### config.mk
export PLATFORM = ihp-sg13g2
export DESIGN_NAME = matrix_memory_loader
export DESIGN_NICKNAME = d
export VERILOG_FILES = /design/src/rtl/matrix_pkg.sv /design/src/rtl/matrix_memory_loader.sv
export SDC_FILE = /design/constraint.sdc
export NUM_CORES = 1
export LEC_CHECK = 0
export ABC_AREA = 0
export BUFFER_PORTS_ARGS = -buffer_cell sg13g2_buf_2
export CORE_ASPECT_RATIO = 2
export CORE_MARGIN = 35
export CORE_UTILIZATION = 53
export CTS_BUF_LIST = sg13g2_buf_16
export DETAILED_ROUTE_END_ITERATION = 16
export PLACE_DENSITY = 0.88
export SETUP_SLACK_MARGIN = 0.4
export SYNTH_ARGS = -nofsm -noshare
export SYNTH_HDL_FRONTEND = slang
export SYNTH_SLANG_ARGS = --single-unit
### constraint.sdc
create_clock -name clk -period 1.19 [get_ports clk]
set_input_delay 0.1785 -clock clk [delete_from_list [all_inputs] [get_ports clk]]
set_output_delay 0.1785 -clock clk [all_outputs]
set_load 0.05 [all_outputs]
### src/rtl/matrix_pkg.sv
// matrix_pkg: shared loader state type and default word width for the matrix memory blocks
package matrix_pkg;
  typedef enum logic [1:0] {IDLE, LOAD_A, LOAD_B, DONE} loader_state_t;
  localparam int MATRIX_MEM_WIDTH_DEFAULT = 32;
endpackage

### src/rtl/matrix_memory_loader.sv
// matrix_memory_loader: streams words into the A memory then the B memory, then pulses memory_filled
//   in : clk, rst, load_start, abort, in_data, in_valid
//   out: in_ready, wr_en_a/wr_address_a/wr_data_a, wr_en_b/wr_address_b/wr_data_b, memory_filled, busy
module matrix_memory_loader
  import matrix_pkg::*;
#(
  parameter int MATRIX_A_MEM_DEPTH = 16,
  parameter int MATRIX_B_MEM_DEPTH = 8,
  parameter int MATRIX_MEM_WIDTH = MATRIX_MEM_WIDTH_DEFAULT,
  localparam int AW_A = MATRIX_A_MEM_DEPTH > 1 ? $clog2(MATRIX_A_MEM_DEPTH) : 1,
  localparam int AW_B = MATRIX_B_MEM_DEPTH > 1 ? $clog2(MATRIX_B_MEM_DEPTH) : 1,
  localparam int MAX_D = MATRIX_A_MEM_DEPTH > MATRIX_B_MEM_DEPTH ? MATRIX_A_MEM_DEPTH : MATRIX_B_MEM_DEPTH,
  localparam int CW = MAX_D > 1 ? $clog2(MAX_D) : 1
) (
  input  logic                        clk,
  input  logic                        rst,
  input  logic                        load_start,
  input  logic                        abort,
  input  logic [MATRIX_MEM_WIDTH-1:0] in_data,
  input  logic                        in_valid,
  output logic                        in_ready,
  output logic                        wr_en_a,
  output logic [AW_A-1:0]             wr_address_a,
  output logic [MATRIX_MEM_WIDTH-1:0] wr_data_a,
  output logic                        wr_en_b,
  output logic [AW_B-1:0]             wr_address_b,
  output logic [MATRIX_MEM_WIDTH-1:0] wr_data_b,
  output logic                        memory_filled,
  output logic                        busy
);
  loader_state_t r_state, w_next;
  logic [CW-1:0] r_cnt;
  logic r_wr_en_a, r_wr_en_b, r_filled;
  logic [AW_A-1:0] r_addr_a;
  logic [AW_B-1:0] r_addr_b;
  logic [MATRIX_MEM_WIDTH-1:0] r_data_a, r_data_b;
  logic w_beat, w_beat_a, w_beat_b, w_last_a, w_last_b;
  assign w_beat   = in_valid && in_ready;
  assign w_beat_a = w_beat && r_state == LOAD_A;
  assign w_beat_b = w_beat && r_state == LOAD_B;
  assign w_last_a = r_cnt == CW'(MATRIX_A_MEM_DEPTH - 1);
  assign w_last_b = r_cnt == CW'(MATRIX_B_MEM_DEPTH - 1);
  always_ff @(posedge clk) r_state <= rst ? IDLE : w_next;
  always_comb begin
    w_next = r_state;
    case (r_state)
      IDLE:    w_next = load_start ? LOAD_A : IDLE;
      LOAD_A:  w_next = abort ? IDLE : (w_beat && w_last_a) ? LOAD_B : LOAD_A;
      LOAD_B:  w_next = abort ? IDLE : (w_beat && w_last_b) ? DONE : LOAD_B;
      default: w_next = IDLE;
    endcase
  end
  // busy stays up through the memory_filled cycle, which follows the DONE state
  always_comb begin
    in_ready = (r_state == LOAD_A || r_state == LOAD_B) && !abort;
    busy     = r_state != IDLE || r_filled;
  end
  always_ff @(posedge clk) begin
    if (rst) begin
      r_cnt     <= '0;
      r_wr_en_a <= 1'b0;
      r_wr_en_b <= 1'b0;
      r_filled  <= 1'b0;
      r_addr_a  <= '0;
      r_addr_b  <= '0;
      r_data_a  <= '0;
      r_data_b  <= '0;
    end else begin
      r_wr_en_a <= w_beat_a;
      r_wr_en_b <= w_beat_b;
      r_filled  <= r_state == DONE;
      // IDLE always holds the counter at zero, so every load starts from address 0
      r_cnt     <= (r_state == IDLE || (w_beat_a && w_last_a)) ? '0 : r_cnt + CW'(w_beat);
      if (w_beat_a) begin
        r_addr_a <= r_cnt[AW_A-1:0];
        r_data_a <= in_data;
      end
      if (w_beat_b) begin
        r_addr_b <= r_cnt[AW_B-1:0];
        r_data_b <= in_data;
      end
    end
  end
  assign wr_en_a       = r_wr_en_a;
  assign wr_address_a  = r_addr_a;
  assign wr_data_a     = r_data_a;
  assign wr_en_b       = r_wr_en_b;
  assign wr_address_b  = r_addr_b;
  assign wr_data_b     = r_data_b;
  assign memory_filled = r_filled;
endmodule
; ---- After elaboration in Yosys (flattened, before gate mapping)
; Index checks and enable logic that the tools add are counted.
; W data, S select, Z words.
[op_classes]
add_sub_neg = 1
eq_ne = 5
reduce_logical = 14
n_mux = 6
[op_table]
columns = cell, n
row1 = $logic_and A1 B1 Y1, 7
row2 = $mux W2, 3
row3 = $pmux W2 S3, 1
row4 = $add A4 B1 Y4, 1
row5 = $eq A2 B2 Y1 const B, 2
row6 = $eq A4 B3 Y1 const B, 1
row7 = $eq A4 B4 Y1 const B, 1
row8 = $logic_or A1 B1 Y1, 3
row9 = $eq A2 B1 Y1 const B, 1
row10 = $logic_not A2 Y1, 1
row11 = $mux W1, 2
row12 = $reduce_bool A2 Y1, 1
row13 = $reduce_or A2 Y1, 1
row14 = $logic_not A1 Y1, 1
[totals]
word_cells = 35
in_bits = 37
out_inout_bits = 76
reg_bits = 80

; ---- Depth between registers and ports, before layout
; Gate-level depths: netlist of the first run.
[depth]
depth_word = 8
depth_mapped = 6
depth_no_buf = 3

; ---- Worst setup path before layout of the first run
; No wires, ideal clock.
[synth_timing]
kind = register to output
start = reg r_state[0]
end = out in_ready
t_required_ns = 1.012
stages_incl_launch_ff = 6
t_arrival_ns = 0.905
path_slack_ns = 0.107
n_path_buf = 3
cell_sequence = dfrbpq_1 buf_8 nand2b_2 buf_4 buf_2 a21oi_1
[synth_via]
elab_chain_len = 3
elab_cells_between_ends = 4
classes_between = 2 x eq/ne / 2 x reduce/logical
[synth_rtl]
columns = item, line
row1 = from (decl), matrix_memory_loader.sv:31  ; loader_state_t r_state, w_next;
row2 = from (signal assigned), matrix_memory_loader.sv:43  ; always_ff @(posedge clk) r_state <= rst ? IDLE : w_next;
row3 = $eq A2 B1 Y1 / $eq A2 B2 Y1 (equally long branches), matrix_memory_loader.sv:55  ; in_ready = (r_state == LOAD_A || r_state == LOAD_B) && !abort;
row4 = $logic_or A1 B1 Y1 (*), matrix_memory_loader.sv:55
row5 = $logic_and A1 B1 Y1 (*), matrix_memory_loader.sv:55
row6 = to (decl), matrix_memory_loader.sv:21  ; output logic in_ready,
; Mark *: on every way between the ends. The rest lies on a longest branch, timed or not.

; ---- Worst setup path in the final report of the first run
[layout_timing]
start = reg r_state[1]
end = out busy
[layout_via]
elab_chain_len = 2
[layout_rtl]
columns = item, line
row1 = $reduce_bool A2 Y1, matrix_memory_loader.sv:56  ; busy = r_state != IDLE || r_filled;
row2 = $logic_or A1 B1 Y1, matrix_memory_loader.sv:56
row3 = to (decl), matrix_memory_loader.sv:29  ; output logic busy
; Every way passes these cells.

==> metrics.txt, run 1 <==
CTS H-tree lvls=4; drt drc=0; DRT Metal2 WL=around 12000 um; vias in the first global route=3787; setup tns final=0 ps; synth warn=1; num ports=113; critical path cell sequence=buf_1 > buf_8 > nor2_2 > nand2b_1 > buf_4; Hold Crit Class=in2reg; sequential area share after synthesis=0.584; Final min period=1040 ps; Starting Density=0.547; DR WL/cell=about 36 um; Tap Cells=0; delay-heaviest family, CP=buffers and inverters; Fill cells=394; vias per cell=approximately 6.8; initial antenna violation count=0; Placeable Area=around 0.012 sq mm; TritonRoute pass-1 iters=5; Mapped Cells=383; Final GP Congestion=0.564; pins over their fanout limit=1; crit path buf inv count=3; CTS Buf Count=17; crit path kind=reg2out; Fin Hold WS=around 140 ps; Setup Viol. Count Final=0; Distinct cells, synth=24; clk buf depth=2; failing checks=max-fanout violations; input/output buffers=~110; Final ANT Viol Nets=0; P&R area growth vs syn=53.7%; Max Clock Skew=roughly 20 ps; Crit path required time=1010 ps; FMAX=roughly 960 MHz; nets=686; Final Util=0.840; proportion of layout cells with a drive suffix above 1=0.317; LEAKAGE=approximately 0.23 uW; clk root buf=buf_16; ant diodes=0; Slew Limit Fails=0; Reg clk slew, reported paths=30 ps; Via Count=about 4400; synthesized area=~0.0067 sq mm; CP max FO=5; first-pass GRT wire length=29900 um; GRT Overall Usage=0.0819; routed wl Metal3=8960 um; period utilization=0.871; Startpoint Class=register; Metal4 WL post-DR=2430 um; hold-fix buffers at CTS=0; pin count of the biggest net entering global routing=17; most common cell after layout, fill and taps aside=buf_2; TritonCTS Sinks=80; gr ovfl total=0; Tightest Pin Transition=between 200 and 250 ps; outcome=finished, violations left; dpl hpwl=15400 um; critical path arrival=860 ps; synthesis-stage register bit count=80; max-cap violations=0; most frequent cells in the layout=buf_2 (105), tiehi (80), dfrbpq_1 (75); Worst VDD drop=approximately 6.1 mV; Pwr Density=692 mW/mm^2; max incr delay on CP=210 ps; chip width=between 100 and 150 um; relative slew slack=0.915; FP Rows=between 40 and 50; die area=0.0343 sq mm; Crit. End Element=output port; unrepaired setup endpoints after global routing=true; syn_area_per_cell=17.5 sq um; CTS tree=done; Chip Height=between 200 and 250 um; critical path's slowest cell=dfrbpq_2; Final Hold Violating Endpoints=0; Post-Route WL=23300 um; initial DRC count=423; Clk Latency, worst-skew pair=between 200 and 250 ps
==> worst paths after layout <==
check / startpoint / end / slack (ps) / cells past startpoint
worst max-delay path: r_state[1] / busy / 150 / 5
worst max register to register: r_state[1] / wr_data_a[28] / 170 / 7
worst min-delay path: rst / wr_data_a[1] / 140 / 2
worst min register to register: wr_data_b[28] / wr_data_b[28] / 310 / 2
==> Yosys cell counts (all sizes together) <==
library cell | number | area share
tiehi | 1 | 0.0011
nor2 | 3 | 0.0032
o21ai | 72 | 0.097
nand2b | 6 | 0.0089
nand2 | 2 | 0.0022
nand4 | 1 | 0.0016
nor2b | 3 | 0.0041
inv | 4 | 0.0032
mux2 | 3 | 0.0081
or4 | 2 | 0.0043
and2 | 1 | 0.0014
nand3b | 1 | 0.0019
buf | 44 | 0.061
a21oi | 74 | 0.10
or2 | 2 | 0.0027
dfrbpq | 80 | 0.58
a21o | 1 | 0.0019
nor3 | 9 | 0.012
nand3 | 73 | 0.099
a221oi | 1 | 0.0022
==> worst reg2reg max path, stage by stage, from the launching register on <==
cell and delay, ps:
dfrbpq_2 210, nand2b_2 140, buf_8 90, buf_4 90, buf_16 80, buf_16 70
o21ai_1 110, a21oi_1 90
==> layout make-up <==
cell class	count	area, sq um	area share
sequential	80	3930	0.381
inverter	4	21.8	0.00211
timing repair buffer	212	2540	0.247
clock buffer	17	771	0.0748
multi-input combinational	254	2460	0.239
tie	80	581	0.0563
==> repair_timing <==
item | CTS | global route
gates resized for setup | 64 | 59
setup endpoints to repair | 82 | 101
pin swaps | 33 | 55
setup buffers | 17 | 11
==> layer usage <==
metal | vias up | track usage | share of wire
Metal1 | 1893 | - | -
Metal2 | 2136 | 0.223 | 0.51
Metal3 | 350 | 0.112 | 0.38
Metal4 | 4 | 0.00447 | 0.10
Metal5 | - | 0 | 0.00034
==> registers in the layout, summed over array words and instances, names as in the netlist, 2 cells and up <==
signal and count:
wr_data_a 32, wr_data_b 32, r_cnt 4, wr_address_a 4, wr_address_b 3, r_state 2
==> report_power, final <==
group	internal [uW]	switching (uW)	total [uW]
clock	2060	888	2940
sequential	3680	13.0	3690
combinational	199	298	497
total	5940	1200	7130
==> stage by stage <==
stage | worst slack [ps] | total power, uW | std cells | instance area, sq um
floorplan | 283 | 3960 | 462 | 7570
global placement | 192 | 4050 | 600 | 8490
detailed placement | 124 | 4060 | 602 | 8500
CTS | 149 | 7030 | 636 | 9810
global route | 78.2 | 7270 | 647 | 10300
finish | 153 | 7130 | 647 | 10300
==> cell families after synthesis <==
group	synth area share
buffers and inverters	0.0641
other	0.00108
muxes	0.00811
AOI/OAI and AO/OA	0.201
DFF	0.584
and+or+nand+nor	0.141
Power figures use the tool's default switching activity.
==> inputs of run 2 (changes only) <==
--- a/config.mk
+++ b/config.mk
@@ -10,7 +10,6 @@
 export CORE_ASPECT_RATIO = 2
 export CORE_MARGIN = 35
 export CORE_UTILIZATION = 53
-export CTS_BUF_LIST = sg13g2_buf_16
 export DETAILED_ROUTE_END_ITERATION = 16
 export PLACE_DENSITY = 0.88
 export SETUP_SLACK_MARGIN = 0.4
==> run 2 against run 1 <==
  * The run ends with max-fanout violations, negative setup slack unresolved
  * First-iteration DRC count grew 95%
  * Register-to-register slack worse by 190 ps
  * Die area is the same
  * Combinational power is 16% higher
  * Sequential share of layout area shrank 4.3 points
  * Largest cell class is now buffers
==> metrics.txt, run 2 (synthesis results as in run 1) <==
Worst VDD drop=about 8.2 mV; vias per cell=~7.7; input/output buffers=112; pin count of the biggest net entering global routing=17; chip width=150 um; Final ANT Viol Nets=0; Hold Crit Class=in2reg; setup tns final=-22.0 ps; Clk Latency, worst-skew pair=310 ps; relative slew slack=0.887; Post-Route WL=33900 um; FP Rows=41; CTS Buf Count=17; num ports=113; nets=737; clk root buf=buf_8; most common cell after layout, fill and taps aside=buf_1; drt drc=0; Final Util=0.977; P&R area growth vs syn=78.8%; failing checks=max-fanout violations, negative setup slack; dpl hpwl=15400 um; Startpoint Class=register; initial antenna violation count=0; Reg clk slew, reported paths=30 ps; critical path's slowest cell=dfrbpq_2; crit path kind=reg2reg; Max Clock Skew=roughly 8.8 ps; Final GP Congestion=0.564; CTS H-tree lvls=4; critical path cell sequence=nand2b_2 > buf_8 > buf_1 > buf_2 > buf_16 > buf_16 > buf_8 > o21ai_1 > a21oi_1; HP Start=rst; LEAKAGE=0.211 uW; period utilization=1.02; Fill cells=105; Crit path required time=1360 ps; ant diodes=0; unrepaired setup endpoints after global routing=true; first-pass GRT wire length=around 37000 um; Placeable Area=~0.012 sq mm; crit path buf inv count=6; clk buf depth=2; die area=0.0343 sq mm; Tap Cells=0; initial DRC count=about 800; Final min period=1210 ps; Starting Density=0.547; reg2reg end=wr_data_a[19]; Slew Limit Fails=0; max incr delay on CP=190 ps; CTS tree=done; CP max FO=8; Reg2Reg Setup Slack=-20 ps; Via Count=5354; critical path arrival=approximately 1400 ps; vias in the first global route=4311; Pwr Density=609 mW/mm^2; fin area=0.0120 sq mm; TritonCTS Sinks=80; proportion of layout cells with a drive suffix above 1=0.403; Hold EP=wr_data_a[1]; final setup margin=-22.0 ps; pins over their fanout limit=1; max-cap violations=0; GRT Overall Usage=0.103; Crit. End Element=register; hold path cells=2; FMAX=825 MHz; Area after DPL=0.00850 sq mm; Final Hold Violating Endpoints=0; most frequent cells in the layout=buf_1 (104), buf_8 (90), tiehi (80); gr ovfl total=0; RR Startpoint=r_state[1]; TritonRoute pass-1 iters=5; Setup Viol. Count Final=1; delay-heaviest family, CP=buffers and inverters; Tightest Pin Transition=approximately 280 ps; Chip Height=229 um; DR WL/cell=48.5 um; R2R depth=9; outcome=finished, violations left
==> run 2: cell types whose count changed in the layout (fill, tap and decap cells not counted), sizes merged <==
cell	previous run	this run
buf	229	280
==> run 2: worst register-to-register path: stages (launching register included) <==
cell      delay (ps)
dfrbpq_2         190
nand2b_2         130
buf_8             90
buf_1             60
buf_2             90
buf_16            90
buf_16            80
buf_8             70
o21ai_1          140
a21oi_1          130
==> run 2: worst max path at each step <==
stage | startpoint | end | slack, ps | depth (start not counted)
final | r_state[1] | wr_data_a[19] | -20 | 9
after global routing | r_state[1] | wr_data_a[19] | -40 | 9
after CTS | r_state[1] | in_ready | 80 | 4
after detailed placement | abort | wr_data_b[4] | 120 | 6
after global placement | in_valid | r_cnt[2] | 190 | 5
after floorplan | r_state[0] | in_ready | 280 | 5
==> run 2: metal layers <==
layer | GRT usage | routed length [um]
Metal4 | 0.0149 | 6780
Metal3 | 0.130 | 11800
Metal2 | 0.284 | 15200
Metal5 | 0 | 82
==> run 2: repair_timing <==
item / 4_1_cts / 5_1_grt
pin swaps: 46 / 101
endpoints found under the setup margin: 155 / 138
hold buffers: 0 / 0
gates resized for setup: 265 / 74
setup buffers: 30 / 49
==> run 2: power by group <==
part           total [uW]  switching [uW]  internal [uW]
sequential           3710            19.4           3690
combinational         576             353            222
clock                3020            1010           2010
==> run 2: area by class of cell <==
class                      count  area (sq um)  area share
clock buffer                  17           749      0.0625
timing repair buffer         263          4080       0.340
tie                           80           581      0.0484
multi-input combinational    254          2510       0.209
sequential                    80          4060       0.338
inverter                       4          21.8     0.00182
==> run 2: through the flow <==
| stage | hold slack [ps] | setup slack (ps) | instances | power [uW] |
|---|---|---|---|---|
| 4_1_cts | 18.3 | 75.1 | 649 | 7010 |
| 3_5_place_dp | 297 | 124 | 602 | 4060 |
| 6_report | 64.2 | -22.0 | 698 | 7310 |
| 2_1_floorplan | 288 | 283 | 462 | 3960 |
| 3_3_place_gp | 294 | 192 | 600 | 4050 |
| 5_1_grt | 51.0 | -35.1 | 698 | 7410 |
==> inputs of run 3 (changes only) <==
--- a/config.mk
+++ b/config.mk
@@ -12,6 +12,7 @@
 export CORE_UTILIZATION = 53
 export DETAILED_ROUTE_END_ITERATION = 16
 export PLACE_DENSITY = 0.88
+export RECOVER_POWER = 25
 export SETUP_SLACK_MARGIN = 0.4
 export SYNTH_ARGS = -nofsm -noshare
 export SYNTH_HDL_FRONTEND = slang
==> run 3 against run 2 <==
  * The run still ends with max-fanout violations, negative setup slack unresolved
  * Die area stayed put
  * Clock power about the same
  * Cell area shrank 5.2%
  * Global-route usage unchanged
  * Count of clock-buffer cells in the layout unchanged
  * Register-to-register slack about the same
  * Largest power group unchanged
==> metrics.txt, run 3 (synthesis results as in run 1) <==
Max Clock Skew=7.39 ps; dpl hpwl=15400 um; setup tns final=-8.46 ps; Chip Height=approximately 230 um; Tightest Pin Transition=roughly 290 ps; vias per cell=7.60; P&R area growth vs syn=69.5%; delay-heaviest family, CP=buffers and inverters; crit path buf inv count=6; Clk Latency, worst-skew pair=roughly 300 ps; Clk pwr share=0.414; Via Count=about 5300; Crit. End Element=register; Switching Fraction=0.189; Slew Limit Fails=0; Setup Viol. Count Final=1; critical path cell sequence=nand2b_2 > buf_8 > buf_1 > buf_2 > buf_16 > buf_16 > buf_8 > o21ai_1 > a21oi_1; die area=0.0343 sq mm; Final Hold Violating Endpoints=0; final setup margin=-8.46 ps; hold-fix buffers at CTS=0; Post-Route WL=33900 um; most common cell after layout, fill and taps aside=buf_1; relative slew slack=0.886; pins over their fanout limit=1; pin count of the biggest net entering global routing=17; Placeable Area=0.0123 sq mm; chip width=between 100 and 150 um; sequential cell area=approximately 0.0041 sq mm; switching power=1370 uW; CTS tree=done; Logic pwr share=0.077; proportion of layout cells with a drive suffix above 1=0.348; most frequent cells in the layout=buf_1 (142), tiehi (80), dfrbpq_2 (76); Crit path required time=1360 ps; unrepaired setup endpoints after global routing=true; FP Rows=41; CTS H-tree lvls=4; Starting Density=0.547; Final GP Congestion=0.564; TritonRoute pass-1 iters=5; dpl ws=124 ps; failing checks=max-fanout violations, negative setup slack; critical path's slowest cell=dfrbpq_2; area occupied by multi-input gates=0.00251 sq mm; outcome=finished, violations left; Fill cells=180; FMAX=834 MHz; initial antenna violation count=0; Startpoint Class=register; clk root buf=buf_8; DR WL/cell=48.6 um; Hold Crit Class=in2reg; clk buf depth=2; nets=737; max-cap violations=0; LEAKAGE=0.216 uW; vias in the first global route=4311; Final ANT Viol Nets=0; Reg clk slew, reported paths=30 ps; ant diodes=0; drt drc=0; Final min period=~1200 ps; CTS Buf Count=17; critical path arrival=1370 ps; Worst VDD drop=8.53 mV; Pwr Density=640 mW/mm^2; TritonCTS Sinks=80; period utilization=1.01; crit path kind=reg2reg; gr ovfl total=0; Seq pwr share=0.509; input/output buffers=112; max incr delay on CP=190 ps; GRT Overall Usage=0.103; CP max FO=8; Tap Cells=0; first-pass GRT wire length=36800 um; P_int=5910 uW; num ports=113; initial DRC count=909
==> run 3: cell types whose count changed in the layout (fill, tap and decap cells not counted) <==
cell	delta
buf_1	+38
buf_8	-38
==> run 3: worst paths after layout <==
check                      from             to  slack (ps)  cells after the start
setup reg to reg     r_state[1]  wr_data_a[19]          -8                      9
hold / removal              rst   wr_data_a[1]          70                      2
hold reg to reg   wr_data_b[31]  wr_data_b[31]         310                      2
setup / recovery     r_state[1]  wr_data_a[19]          -8                      9
==> run 3: cell type report <==
type | count | area share
flip-flops and latches | 80 | 0.357
repair buffers | 263 | 0.304
multi-input cells | 254 | 0.221
clock buffers | 17 | 0.0659
tie cells | 80 | 0.0510
inverters | 4 | 0.00191
==> run 3: metrics by stage <==
step	area, sq um	total power, uW	util	hold slack [ps]	instances
final	11400	7280	0.927	73.7	698
after floorplan	7570	3960	-	288	462
after global routing	11400	7390	0.927	51.0	698
after detailed placement	8500	4060	0.693	297	602
after CTS	11000	7010	0.895	18.3	649
after global placement	8490	4050	0.692	294	600
==> run 3: metal layers <==
layer,vias to the layer above,track usage,wire length (um)
Metal5,-,0,61
Metal4,24,0.0149,6830
Metal3,719,0.130,12000
Metal2,2573,0.284,15100
Metal1,1989,-,-
==> run 3: power by group through the flow <==
stage                     Clock (uW)  Sequential, uW  Combinational, uW
final                           3010            3710                558
after global routing            3110            3710                577
after CTS                       2890            3710                419
after detailed placement           0            3720                342
after global placement             0            3720                333
after floorplan                    0            3750                205
==> run 3: repair_timing <==
item,in CTS,in global routing
setup buffers,30,49
resized for setup,265,74
gates cloned,0,0
endpoints found under the setup margin,155,138
pin swaps,46,101
